===== src/rtl/regfile_wb_arbiter_if.sv =====
// Writeback request bundle for the two regfile write sources: A (execute) and B (memory).
// Handshake: a request transfers on a cycle where valid and ready are both high; the
// requester keeps reg/data stable until then, and dropping valid early withdraws it.
interface regfile_wb_arbiter_if #(
  parameter int DW = 64
);
  logic          a_valid;
  logic          a_ready;
  logic [4:0]    a_reg;
  logic [DW-1:0] a_data;
  logic          b_valid;
  logic          b_ready;
  logic [4:0]    b_reg;
  logic [DW-1:0] b_data;

  modport master (
    output a_valid, a_reg, a_data, b_valid, b_reg, b_data,
    input  a_ready, b_ready
  );

  modport slave (
    input  a_valid, a_reg, a_data, b_valid, b_reg, b_data,
    output a_ready, b_ready
  );
endinterface


===== src/rtl/regfile_wb_arbiter.sv =====
// Write-port arbiter for the register file: grants A/B writebacks, orders same-register
// collisions (B first), drops writes to the zero register and flags read hazards.
module regfile_wb_arbiter #(
  parameter int NREG = 32,
  parameter int DW   = 64
) (
  input  logic                 clk,
  input  logic                 reset,
  regfile_wb_arbiter_if.slave  wb,
  input  logic [4:0]           ReadRegister1,
  input  logic [4:0]           ReadRegister2,
  output logic                 stall1,
  output logic                 stall2,
  output logic [4:0]           WriteRegister,
  output logic [DW-1:0]        WriteData,
  output logic                 RegWrite
);
  localparam logic [4:0] ZERO_REG = 5'(NREG - 1);

  logic          out_vld;
  logic [4:0]    out_reg;
  logic [DW-1:0] out_data;
  logic          last_grant;  // 0 = A, 1 = B
  logic          grant_a;
  logic          grant_b;
  logic [4:0]    sel_reg;
  logic [DW-1:0] sel_data;
  logic          a_pend;
  logic          b_pend;

  // B wins a same-register collision because it carries the older instruction;
  // otherwise contention goes to whichever requester was not granted last.
  always_comb begin
    grant_b = 1'b0;
    grant_a = 1'b0;
    if (!reset) begin
      grant_b = wb.b_valid &&
                (!wb.a_valid || (wb.a_reg == wb.b_reg) || !last_grant);
      grant_a = wb.a_valid && !grant_b;
    end
  end

  assign wb.a_ready = grant_a;
  assign wb.b_ready = grant_b;

  assign sel_reg  = grant_b ? wb.b_reg  : wb.a_reg;
  assign sel_data = grant_b ? wb.b_data : wb.a_data;

  always_ff @(posedge clk or posedge reset) begin
    if (reset) begin
      out_vld    <= 1'b0;
      out_reg    <= '0;
      out_data   <= '0;
      last_grant <= 1'b1;
    end else if (grant_a || grant_b) begin
      out_vld    <= (sel_reg != ZERO_REG);
      out_reg    <= sel_reg;
      out_data   <= sel_data;
      last_grant <= grant_b;
    end else begin
      out_vld <= 1'b0;
    end
  end

  assign RegWrite      = out_vld;
  assign WriteRegister = out_reg;
  assign WriteData     = out_data;

  // A write is in flight if it sits in the output stage or is still waiting for a grant.
  assign a_pend = wb.a_valid && !wb.a_ready;
  assign b_pend = wb.b_valid && !wb.b_ready;

  always_comb begin
    stall1 = (ReadRegister1 != ZERO_REG) &&
             ((out_vld && (out_reg == ReadRegister1)) ||
              (a_pend && (wb.a_reg == ReadRegister1)) ||
              (b_pend && (wb.b_reg == ReadRegister1)));
    stall2 = (ReadRegister2 != ZERO_REG) &&
             ((out_vld && (out_reg == ReadRegister2)) ||
              (a_pend && (wb.a_reg == ReadRegister2)) ||
              (b_pend && (wb.b_reg == ReadRegister2)));
  end
endmodule

===== src/flat_wrapper.sv =====
// flat-port wrapper written by rule: the top's interface ports become plain ports
module regfile_wb_arbiter_flat 
#(
  parameter int NREG = 32,
  parameter int DW   = 64
)
  (clk, reset, ReadRegister1, ReadRegister2, stall1, stall2, WriteRegister, WriteData, RegWrite, wb_a_valid, wb_a_reg, wb_a_data, wb_b_valid, wb_b_reg, wb_b_data, wb_a_ready, wb_b_ready);
  regfile_wb_arbiter_if #(.DW(DW)) wb_i ();
  input  logic clk;
  input  logic reset;
  input  logic [4:0] ReadRegister1;
  input  logic [4:0] ReadRegister2;
  output logic stall1;
  output logic stall2;
  output logic [4:0] WriteRegister;
  output logic [DW-1:0] WriteData;
  output logic RegWrite;
  input wire logic [$bits(wb_i.a_valid)-1:0] wb_a_valid;
  input wire logic [$bits(wb_i.a_reg)-1:0] wb_a_reg;
  input wire logic [$bits(wb_i.a_data)-1:0] wb_a_data;
  input wire logic [$bits(wb_i.b_valid)-1:0] wb_b_valid;
  input wire logic [$bits(wb_i.b_reg)-1:0] wb_b_reg;
  input wire logic [$bits(wb_i.b_data)-1:0] wb_b_data;
  output wire logic [$bits(wb_i.a_ready)-1:0] wb_a_ready;
  output wire logic [$bits(wb_i.b_ready)-1:0] wb_b_ready;
  assign wb_i.a_valid = wb_a_valid;
  assign wb_i.a_reg = wb_a_reg;
  assign wb_i.a_data = wb_a_data;
  assign wb_i.b_valid = wb_b_valid;
  assign wb_i.b_reg = wb_b_reg;
  assign wb_i.b_data = wb_b_data;
  assign wb_a_ready = wb_i.a_ready;
  assign wb_b_ready = wb_i.b_ready;
  regfile_wb_arbiter #(.NREG(NREG), .DW(DW)) u_core (.clk(clk), .reset(reset), .wb(wb_i), .ReadRegister1(ReadRegister1), .ReadRegister2(ReadRegister2), .stall1(stall1), .stall2(stall2), .WriteRegister(WriteRegister), .WriteData(WriteData), .RegWrite(RegWrite));
endmodule

===== config.mk =====
export PLATFORM = asap7
export DESIGN_NAME = regfile_wb_arbiter_flat
export DESIGN_NICKNAME = d
export VERILOG_FILES = /design/src/rtl/regfile_wb_arbiter_if.sv /design/src/rtl/regfile_wb_arbiter.sv /design/src/flat_wrapper.sv
export SDC_FILE = /design/constraint.sdc
export NUM_CORES = 1
export LEC_CHECK = 0
export ABC_AREA = 1
export BUFFER_PORTS_ARGS = -buffer_cell BUFx4_ASAP7_75t_R
export CAP_MARGIN = 10
export CORE_ASPECT_RATIO = 0.9
export CORE_MARGIN = 1.5
export CORE_UTILIZATION = 50
export CORNER = WC
export DETAILED_ROUTE_END_ITERATION = 8
export MAX_ROUTING_LAYER = M5
export PLACE_DENSITY_LB_ADDON = 0.12
export SLEW_MARGIN = 20
export SYNTH_ARGS = -nofsm -noshare
export SYNTH_HDL_FRONTEND = slang
export SYNTH_SLANG_ARGS = --single-unit

===== constraint.sdc =====
# times in ps, capacitances in fF
create_clock -name clk -period 730 [get_ports clk]
set_input_delay 109.5 -clock clk [delete_from_list [all_inputs] [get_ports clk]]
set_output_delay 109.5 -clock clk [all_outputs]
set_load 1 [all_outputs]

==> results.sh, run 1 <==
export IMPL_vias=5701
export IMPL_ys_ff_latch=71
export IMPL_p_clk_frac=0.216
export IMPL_ys_dominant_reg_cell="DFFASRHQNx1"
export IMPL_gp_congestion=0.639
export IMPL_synth_top_area_frac=0.402
export IMPL_r2r_slack_ps=247
export IMPL_ys_warn_count=1
export IMPL_synth_area_leader_cell="DFFASRHQNx1"
export IMPL_clk_path_buf_depth=2
export IMPL_r2r_cells=7
export IMPL_ys_top_cells_by_area="DFFASRHQNx1 40%, OA22x2 9.6%, OA21x2 7.0%"
export IMPL_p_per_area_nw_per_um2=2920
export IMPL_combPwrFrac=0.406
export IMPL_period_share=0.788
export IMPL_drv_slew=0
export IMPL_async_flop_share=1.00
export IMPL_peakVddDrop_uv=1100
export IMPL_status="completed"
export IMPL_clk_latency_ps=91
export IMPL_postCtsSetupBuffers=0
export IMPL_antenna_cells=0
export IMPL_cts_clk_slew_worst_paths_ps=35
export IMPL_viasPerCell=6.69
export IMPL_slew_headroom=0.293
export IMPL_hold_path_depth=3
export IMPL_dr_pass1_iters=3
export IMPL_finalWirelength_um=1860
export IMPL_cp_cell_sequence="BUFx4 > XOR2x2 > NOR2x1 > NAND3x1 > AOI21x1 > NAND2x2 > INVx1 > OR4x1 > AOI21x1 > BUFx4"
export IMPL_drc=0
export IMPL_yosysMostFrequentCell="INVx1"
export IMPL_grt_max_degree=70
export IMPL_cts_tree="built"
export IMPL_syn_area_per_cell_um2=0.139
export IMPL_p_leak_uw=0.984
export IMPL_portBuffers=225
export IMPL_grt_pass1_wl_um=2830
export IMPL_tns_ps=0
export IMPL_dieArea_um2=213
export IMPL_end_kind="output port"
export IMPL_cts_root_buffer="BUFx4"
export IMPL_post_cts_resized=0
export IMPL_die_w_um=15.2
export IMPL_hold_buffers=0
export IMPL_maxCapViolations=0
export IMPL_grt_setup_unrepaired="false"
export IMPL_cp_required_ps=621
export IMPL_die_y_um=14.0
export IMPL_slowest_delay_ps=58
export IMPL_power_internal_uw=195
export IMPL_path_delay_family="simple AND/OR/NAND/NOR gates"
export IMPL_drt_iter0_drc=173
export IMPL_synth_cells=481
export IMPL_rows=40
export IMPL_syn_area_um2=67.0
export IMPL_htree_levels=3
export IMPL_worst_pin_slew_ps=226
export IMPL_dp_hpwl_um=1480
export IMPL_ant_nets=0
export IMPL_grt_pass1_vias=5564
export IMPL_track_usage=0.137
export IMPL_criticalPathCategory="in2out"
export IMPL_seq_power_share=0.378
export IMPL_ys_seq_area_frac=0.402
export IMPL_fmax_mhz=1740
export IMPL_worst_path_buf_inv=3
export IMPL_hold_violations=0
export IMPL_hold_class="in2reg"
export IMPL_drive_above_1_share=0.492
export IMPL_worstPathArrival_ps=465
export IMPL_finalCriticalPeriod_ps=575
export IMPL_synth_cell_types=29
export IMPL_min_from="wb_b_data[26]"
export IMPL_final_setup_skew_ps=6.49
export IMPL_regToRegStartpoint="u_core.last_grant$_DFFE_PP1P_"
export IMPL_switching_power_uw=84.0
export IMPL_r2r_end="u_core.RegWrite$_DFF_PP0_"
export IMPL_nets=919
export IMPL_numCtsBuffers=9
export IMPL_cp_max_fo=6
export IMPL_start_util=0.511
export IMPL_setup_violations=0
export IMPL_wl_per_cell_um=2.18
export IMPL_hold_end="u_core.WriteData[26]$_DFFE_PP0P_"
export IMPL_slowest_stage="XOR2x2"
export IMPL_p_sw_frac=0.300
export IMPL_cts_sinks=71
export IMPL_core_area_um2=131
export IMPL_io_pins=226
export IMPL_total_power_uw=280
export IMPL_overflow=0
export IMPL_worstSetupStartpointType="primary input"
export IMPL_area_growth_pct=43.2
export IMPL_yosys_top_cells_count="104 x INVx1, 71 x DFFASRHQNx1, 47 x AND3x1"
[placed cells by master, fill, tap and decap left out, types with 2 or more instances in the layout]
cell type / synthesis / layout
INVx2: 1 / 2
DFFASRHQNx1: 71 / 71
INVx1: 104 / 102
AOI22x1: 3 / 3
AND3x1: 47 / 47
AND5x1: 5 / 5
AO21x1: 6 / 5
BUFx6f: 1 / 4
XNOR2x2: 18 / 18
OA21x2: 46 / 46
NAND3x1: 4 / 4
AOI21x1: 8 / 8
BUFx4: 0 / 234
OAI21x1: 7 / 7
NOR3x1: 2 / 2
BUFx5: 0 / 2
BUFx10: 0 / 2
AOI221x1: 20 / 20
NAND2x1: 8 / 8
TIEHIx1: 1 / 71
INVx4: 0 / 2
AND4x1: 2 / 2
OA211x2: 2 / 2
BUFx2: 22 / 8
NOR2x1: 34 / 34
OA22x2: 44 / 44
XOR2x2: 11 / 11
[cells by family after synthesis]
logic type,Yosys count,synth area share
other,1,0.000653
XOR/XNOR,29,0.0694
AO/OA/AOI/OAI,137,0.273
flip-flops,71,0.402
AND/OR/NAND/NOR,106,0.149
buffers and inverters,137,0.107
[worst min-delay path: stages]
cell and delay, ps:
BUFx4 34, NOR2x1 16, AOI221x1 16
[stage by stage]
step | hold slack (ps) | cell area (um^2) | setup WS, ps | utilization | instances
after floorplan | 83.3 | 70.1 | 171 | - | 551
after global routing | 51.4 | 96.0 | 140 | 0.731 | 852
final | 57.2 | 96.0 | 155 | 0.731 | 852
after CTS | 55.1 | 96.0 | 154 | 0.731 | 852
after detailed placement | 87.3 | 94.3 | 137 | 0.719 | 836
after global placement | 87.1 | 93.5 | 145 | 0.713 | 831
[worst max path at each step]
stage                startpoint                               end  slack (ps)  cells after the start
floorplan                 reset  u_core.WriteData[24]$_DFFE_PP0P_         171                      5
global placement    wb_b_reg[1]         u_core.RegWrite$_DFF_PP0_         145                     10
detailed placement  wb_b_reg[1]         u_core.RegWrite$_DFF_PP0_         137                     10
CTS                 wb_b_reg[1]                            stall1         154                     10
global route        wb_b_reg[1]                            stall1         140                     10
finish              wb_b_reg[1]                            stall1         155                     10
[area by class of cell]
type | count | area [um^2]
clock buffers | 14 | 1.52
clock inverters | 2 | 0.160
inverters | 105 | 4.67
fillers | 695 | 35.2
flip-flops and latches | 71 | 26.9
tie cells | 71 | 3.11
multi-input cells | 272 | 32.9
repair buffers | 237 | 24.3
well taps | 80 | 2.33
[power by group through the flow]
stage                     logic, uW  registers [uW]  clock network (uW)
after global placement          112             108                   0
final                           114             106                60.5
after CTS                       115             106                61.1
after floorplan                61.3             107                   0
after detailed placement        114             108                   0
after global routing            119             107                63.8
[sequential cells by signal, summed over array words and instances (netlist names)]
signal,flops
u_core.WriteRegister,5
u_core.RegWrite,1
u_core.last_grant,1
u_core.WriteData,64
[layer usage]
metal / vias to the layer above / GRT usage / wire, um
M1: 2113 / - / -
M7: - / - / 0
M4: 145 / 0.0480 / 230
M3: 439 / 0.189 / 808
M5: 0 / 0.0608 / 180
M6: 0 / - / 0
M2: 3004 / 0.223 / 636
Power figures use the tool's default switching activity.
==> run 2: changes to the inputs <==
--- a/config.mk
+++ b/config.mk
@@ -5,12 +5,12 @@
 export SDC_FILE = /design/constraint.sdc
 export NUM_CORES = 1
 export LEC_CHECK = 0
-export ABC_AREA = 1
+export ABC_AREA = 0
 export BUFFER_PORTS_ARGS = -buffer_cell BUFx4_ASAP7_75t_R
 export CAP_MARGIN = 10
 export CORE_ASPECT_RATIO = 0.9
 export CORE_MARGIN = 1.5
-export CORE_UTILIZATION = 50
+export CORE_UTILIZATION = 45
 export CORNER = WC
 export DETAILED_ROUTE_END_ITERATION = 8
 export MAX_ROUTING_LAYER = M5
==> constraint.sdc (replaced) <==
# times in ps, capacitances in fF
create_clock -name clk -period 510 [get_ports clk]
set_input_delay 76.5 -clock clk [delete_from_list [all_inputs] [get_ports clk]]
set_output_delay 76.5 -clock clk [all_outputs]
set_load 1 [all_outputs]
==> results.sh, run 2 <==
export IMPL_r2r_end="u_core.WriteRegister[0]$_DFFE_PP0P_"
export IMPL_finalCriticalPeriod_ps=510
export IMPL_slew_headroom=0.550
export IMPL_htree_levels=3
export IMPL_dp_hpwl_um=1490
export IMPL_vias=5788
export IMPL_cts_clk_slew_worst_paths_ps=34
export IMPL_power_internal_uw=305
export IMPL_dieArea_um2=229
export IMPL_io_pins=226
export IMPL_syn_area_um2=66.2
export IMPL_drv_slew=0
export IMPL_clk_path_buf_depth=2
export IMPL_clk_latency_ps=92
export IMPL_grt_pass1_vias=5546
export IMPL_slowest_stage="DFFASRHQNx1"
export IMPL_ys_dominant_reg_cell="DFFASRHQNx1"
export IMPL_async_flop_share=1.00
export IMPL_fmax_mhz=1960
export IMPL_drive_above_1_share=0.568
export IMPL_ys_warn_count=1
export IMPL_cts_sinks=71
export IMPL_cp_required_ps=434
export IMPL_synth_cells=484
export IMPL_yosys_top_cells_count="74 x INVx1, 71 x DFFASRHQNx1, 50 x OA21x2"
export IMPL_synth_cell_types=26
export IMPL_ys_top_cells_by_area="DFFASRHQNx1 41%, AO221x1 9.5%, OA21x2 7.7%"
export IMPL_cts_tree="built"
export IMPL_hold_class="in2reg"
export IMPL_hold_end="u_core.WriteData[23]$_DFFE_PP0P_"
export IMPL_cts_root_buffer="BUFx4"
export IMPL_worstSetupStartpointType="flop"
export IMPL_violations="setup timing"
export IMPL_hold_violations=0
export IMPL_hold_path_depth=2
export IMPL_r2r_cells=8
export IMPL_viasPerCell=6.81
export IMPL_holdWs_ps=22.8
export IMPL_worst_slack_ps=-0.442
export IMPL_largest_register_ffs=64
export IMPL_m3_length_um=847
export IMPL_dp_worst_setup_slack_ps=22.0
export IMPL_worst_pin_slew_ps=144
export IMPL_grt_setup_unrepaired="true"
export IMPL_portBuffers=225
export IMPL_peakVddDrop_uv=2100
export IMPL_rows=42
export IMPL_seq_power_share=0.351
export IMPL_grt_max_degree=71
export IMPL_end_kind="output port"
export IMPL_cp_startpoint="u_core.WriteRegister[3]$_DFFE_PP0P_"
export IMPL_start_util=0.458
export IMPL_die_w_um=15.8
export IMPL_core_area_um2=145
export IMPL_overflow=0
export IMPL_r2r_slack_ps=62
export IMPL_m2Wirelength_um=630
export IMPL_maxCapViolations=0
export IMPL_slowest_delay_ps=109
export IMPL_synth_area_leader_cell="DFFASRHQNx1"
export IMPL_period_share=1.00
export IMPL_min_from="wb_b_data[23]"
export IMPL_grt_pass1_wl_um=2930
export IMPL_drt_iter0_drc=236
export IMPL_layout_commonest_cell="BUFx4"
export IMPL_fillCellCount=734
export IMPL_wl_m4_um=302
export IMPL_ys_ff_latch=71
export IMPL_p_leak_uw=0.994
export IMPL_regToRegStartpoint="u_core.last_grant$_DFFE_PP1P_"
export IMPL_numCtsBuffers=9
export IMPL_ant_nets=0
export IMPL_worstPathArrival_ps=434
export IMPL_finalWirelength_um=1950
export IMPL_syn_area_per_cell_um2=0.137
export IMPL_yosysMostFrequentCell="INVx1"
export IMPL_setup_violations=1
export IMPL_combPwrFrac=0.445
export IMPL_path_common_cell="AND4x1"
export IMPL_wl_per_cell_um=2.30
export IMPL_switching_power_uw=125
export IMPL_die_y_um=14.5
export IMPL_routed_top_layer="M5"
export IMPL_criticalPathCategory="reg2out"
export IMPL_p_per_area_nw_per_um2=4560
export IMPL_gp_congestion=0.622
export IMPL_p_clk_frac=0.204
export IMPL_ys_seq_area_frac=0.407
export IMPL_drc=0
export IMPL_final_cell_mix="232 x BUFx4, 74 x INVx1, 71 x DFFASRHQNx1, 71 x TIEHIx1, 50 x OA21x2"
export IMPL_cp_max_fo=3
export IMPL_final_setup_skew_ps=5.87
export IMPL_track_usage=0.132
export IMPL_nets=913
export IMPL_status="finished, violations left"
export IMPL_antenna_cells=0
export IMPL_multi_input_area_um2=31.7
export IMPL_p_sw_frac=0.291
export IMPL_synth_top_area_frac=0.407
export IMPL_seq_area_um2=26.9
export IMPL_dr_pass1_iters=5
export IMPL_cp_cell_sequence="BUFx3 > XOR2x2 > AND4x1 > AND4x1 > OR3x1 > BUFx4f"
export IMPL_area_growth_pct=43.0
## run 2: kinds of logic after synthesis
family                 after synthesis  synth area share
other                                1          0.000661
AND/OR/NAND/NOR                    122             0.165
flip-flops                          71             0.407
AO/OA/AOI/OAI                      129             0.232
XOR/XNOR                            33            0.0809
buffers and inverters              128             0.115
## run 2: power by group through the flow
stage	logic [uW]	registers (uW)	clock network, uW
after floorplan	119	154	0
after global placement	187	155	0
after detailed placement	188	155	0
after CTS	191	152	89.3
after global routing	201	153	93.4
final	192	151	87.9
## run 2: worst max-delay path by stage
stage	endpoint	depth (start not counted)
2_1_floorplan	stall1	6
3_3_place_gp	wb_a_ready	8
3_5_place_dp	wb_a_ready	8
4_1_cts	stall1	6
5_1_grt	stall1	6
6_report	stall1	6
## run 2: cell type report
| type | instances | share of cell area |
|---|---|---|
| Clock inverter | 4 | 0.00354 |
| Timing Repair inverter | 1 | 0.000616 |
| Sequential cell | 71 | 0.284 |
| Tap cell | 84 | 0.0259 |
| Inverter | 76 | 0.0362 |
| Timing Repair Buffer | 247 | 0.268 |
| Multi-Input combinational cell | 284 | 0.334 |
| Clock buffer | 12 | 0.0145 |
| Tie cell | 71 | 0.0328 |
## run 2: what timing repair did
item | CTS | global route
gates resized for setup | 1 | 6
pin swaps | 9 | 9
endpoints found under the hold margin | 5 | 0
hold buffers | 1 | 0
setup endpoints to repair | 3 | 4
gates cloned | 0 | 1
setup buffers | 5 | 1
## run 2: stage by stage
step / total power (uW) / cells / utilization / area [um^2] / TNS (ps)
finish: 431 / 850 / 0.655 / 94.6 / -0.442
global route: 447 / 850 / 0.655 / 94.6 / -24.0
CTS: 432 / 846 / 0.650 / 93.9 / -9.57
detailed placement: 343 / 824 / 0.634 / 91.6 / 0
global placement: 342 / 824 / 0.634 / 91.6 / 0
floorplan: 272 / 554 / - / 69.3 / 0
## run 2: per-layer routing
metal,vias up,global-route usage
M7,-,-
M3,561,0.182
M6,0,-
M2,2984,0.210
M1,2100,-
M4,143,0.0568
M5,0,0.0548
## run 2: worst max-delay path: cells and delay by family (launching register included)
kind	cells	cell delay, ps
AND/OR/NAND/NOR	3	115
flip-flops	1	109
buffers and inverters	2	70
XOR/XNOR	1	48
==> run 3: changes to the inputs <==
--- a/config.mk
+++ b/config.mk
@@ -8,9 +8,11 @@
 export ABC_AREA = 0
 export BUFFER_PORTS_ARGS = -buffer_cell BUFx4_ASAP7_75t_R
 export CAP_MARGIN = 10
+export CELL_PAD_IN_SITES_DETAIL_PLACEMENT = 0
+export CELL_PAD_IN_SITES_GLOBAL_PLACEMENT = 1
 export CORE_ASPECT_RATIO = 0.9
 export CORE_MARGIN = 1.5
-export CORE_UTILIZATION = 45
+export CORE_UTILIZATION = 34
 export CORNER = WC
 export DETAILED_ROUTE_END_ITERATION = 8
 export MAX_ROUTING_LAYER = M5
==> results.sh, run 3 (synthesis results as in run 2) <==
export IMPL_status="finished, violations left"
export IMPL_violations="setup timing"
export IMPL_m2Wirelength_um=810
export IMPL_criticalPathCategory="reg2out"
export IMPL_switching_power_uw=124
export IMPL_period_share=1.02
export IMPL_p_sw_frac=0.288
export IMPL_place_area_um2=92.0
export IMPL_slowest_stage="DFFASRHQNx1"
export IMPL_core_area_um2=190
export IMPL_die_y_um=16.2
export IMPL_cts_root_buffer="BUFx4"
export IMPL_drc=0
export IMPL_cp_required_ps=434
export IMPL_wl_per_cell_um=2.45
export IMPL_area_growth_pct=43.0
export IMPL_finalWirelength_um=2110
export IMPL_grt_pass1_vias=5407
export IMPL_end_kind="output port"
export IMPL_nets=912
export IMPL_dr_pass1_iters=5
export IMPL_start_util=0.348
export IMPL_cts_sinks=71
export IMPL_antenna_cells=0
export IMPL_slowest_delay_ps=122
export IMPL_largest_register_ffs=64
export IMPL_worstPathArrival_ps=443
export IMPL_peakVddDrop_uv=1180
export IMPL_cp_max_fo=4
export IMPL_hold_violations=0
export IMPL_path_delay_family="flip-flops"
export IMPL_rows=48
export IMPL_grt_setup_unrepaired="true"
export IMPL_tns_ps=-9.57
export IMPL_finalCriticalPeriod_ps=520
export IMPL_worstSetupStartpointType="flop"
export IMPL_drt_iter0_drc=121
export IMPL_wl_m4_um=268
export IMPL_dieArea_um2=287
export IMPL_dp_hpwl_um=1530
export IMPL_ant_nets=0
export IMPL_final_setup_skew_ps=4.79
export IMPL_power_internal_uw=306
export IMPL_fmax_mhz=1920
export IMPL_numCtsBuffers=9
export IMPL_track_usage=0.111
export IMPL_p_leak_uw=0.989
export IMPL_drv_slew=0
export IMPL_p_clk_frac=0.201
export IMPL_total_power_uw=431
export IMPL_maxCapViolations=0
export IMPL_cts_tree="built"
export IMPL_vias=5780
export IMPL_worst_path_buf_inv=1
export IMPL_worst_slack_ps=-9.57
export IMPL_clk_latency_ps=90
export IMPL_cts_clk_slew_worst_paths_ps=32
export IMPL_cp_cell_sequence="XOR2x2 > OA21x2 > AND4x1 > AND3x1 > OR3x1 > BUFx4f"
export IMPL_grt_max_degree=73
export IMPL_die_w_um=17.7
export IMPL_gp_congestion=0.599
export IMPL_hold_class="in2async"
export IMPL_clk_path_buf_depth=2
export IMPL_p_per_area_nw_per_um2=4560
export IMPL_final_cell_area_um2=94.7
export IMPL_overflow=0
export IMPL_htree_levels=3
export IMPL_grt_pass1_wl_um=3090
export IMPL_m3_length_um=849
export IMPL_layout_commonest_cell="BUFx4"
export IMPL_setup_violations=1
export IMPL_worst_pin_slew_ps=214
export IMPL_viasPerCell=6.72
export IMPL_seq_power_share=0.352
export IMPL_slew_headroom=0.333
export IMPL_final_cell_mix="232 x BUFx4, 73 x INVx1, 71 x DFFASRHQNx1, 71 x TIEHIx1, 50 x OA21x2"
export IMPL_drive_above_1_share=0.568
export IMPL_portBuffers=225
export IMPL_io_pins=226
export IMPL_combPwrFrac=0.447
[run 3: changes by cell type in the layout (fill, tap and decap cells not counted)]
cell     previous run  this run
BUFx12f             1         0
INVx6               0         1
BUFx6f              3         5
BUFx8               1         0
INVx1              74        73
BUFx12              1         0
BUFx3               5         2
INVx4               2         3
BUFx2              11        14
INVx5               2         0
INVx3               2         1
BUFx10              1         2
[run 3: cell type report]
cell class / count / area [um^2]
clock buffers: 13 / 1.47
clock inverters: 2 / 0.160
fillers: 1001 / 95.7
inverters: 76 / 3.46
multi-input cells: 284 / 31.7
flip-flops and latches: 71 / 26.9
well taps: 96 / 2.80
tie cells: 71 / 3.11
repair buffers: 246 / 25.0
repair inverters: 1 / 0.0875
[run 3: power by group through the flow]
| stage | Sequential (uW) | Combinational, uW | Clock [uW] |
|---|---|---|---|
| after CTS | 152 | 192 | 89.2 |
| after global placement | 155 | 188 | 0 |
| final | 152 | 193 | 86.9 |
| after global routing | 153 | 202 | 93.5 |
| after detailed placement | 155 | 189 | 0 |
| after floorplan | 154 | 119 | 0 |
[run 3: routing by layer]
| metal | vias up | part of all wire | global-route usage |
|---|---|---|---|
| M5 | 0 | 0.085 | 0.0457 |
| M4 | 153 | 0.13 | 0.0492 |
| M2 | 3040 | 0.38 | 0.188 |
| M6 | 0 | 0 | - |
| M1 | 2100 | - | - |
| M7 | - | 0 | - |
| M3 | 487 | 0.40 | 0.142 |
[run 3: stage by stage]
| step | utilization | worst slack, ps | std cells | hold WS (ps) |
|---|---|---|---|---|
| after global placement | 0.483 | 15.6 | 834 | 92.5 |
| after floorplan | - | 18.0 | 554 | 87.1 |
| final | 0.497 | -9.57 | 860 | 17.8 |
| after detailed placement | 0.483 | 10.8 | 834 | 92.2 |
| after CTS | 0.495 | -17.5 | 854 | 15.8 |
| after global routing | 0.497 | -20.4 | 860 | 13.0 |
[run 3: worst reg2reg max path, stage delays in order (launching register included)]
cell         delay (ps)
DFFASRHQNx1          96
INVx2                21
NAND2x1              16
AO21x2               45
BUFx6f               31
NAND2x2              25
BUFx2                43
BUFx6f               78
AO21x1               59
OA21x2               35
[run 3: timing repair]
action / in CTS / in global routing
setup buffers: 4 / 4
resized for setup: 6 / 4
hold buffers: 1 / 0
gates cloned: 0 / 2
pin swaps: 10 / 4
setup endpoints to repair: 3 / 4
hold endpoints to repair: 1 / 0
[run 3: worst paths after layout]
| kind | startpoint | to | slack [ps] | depth (start not counted) |
|---|---|---|---|---|
| setup / recovery | u_core.WriteRegister[3]$_DFFE_PP0P_ | stall2 | -10 | 6 |
| hold / removal | reset | u_core.last_grant$_DFFE_PP1P_ | 18 | 3 |
| setup reg to reg | u_core.last_grant$_DFFE_PP1P_ | u_core.WriteRegister[0]$_DFFE_PP0P_ | 34 | 9 |
| hold reg to reg | u_core.WriteRegister[1]$_DFFE_PP0P_ | u_core.WriteRegister[1]$_DFFE_PP0P_ | 128 | 2 |
| max in group asynchronous | reset | u_core.WriteData[50]$_DFFE_PP0P_ | 338 | 4 |
| min in group clk | wb_b_data[23] | u_core.WriteData[23]$_DFFE_PP0P_ | 23 | 2 |
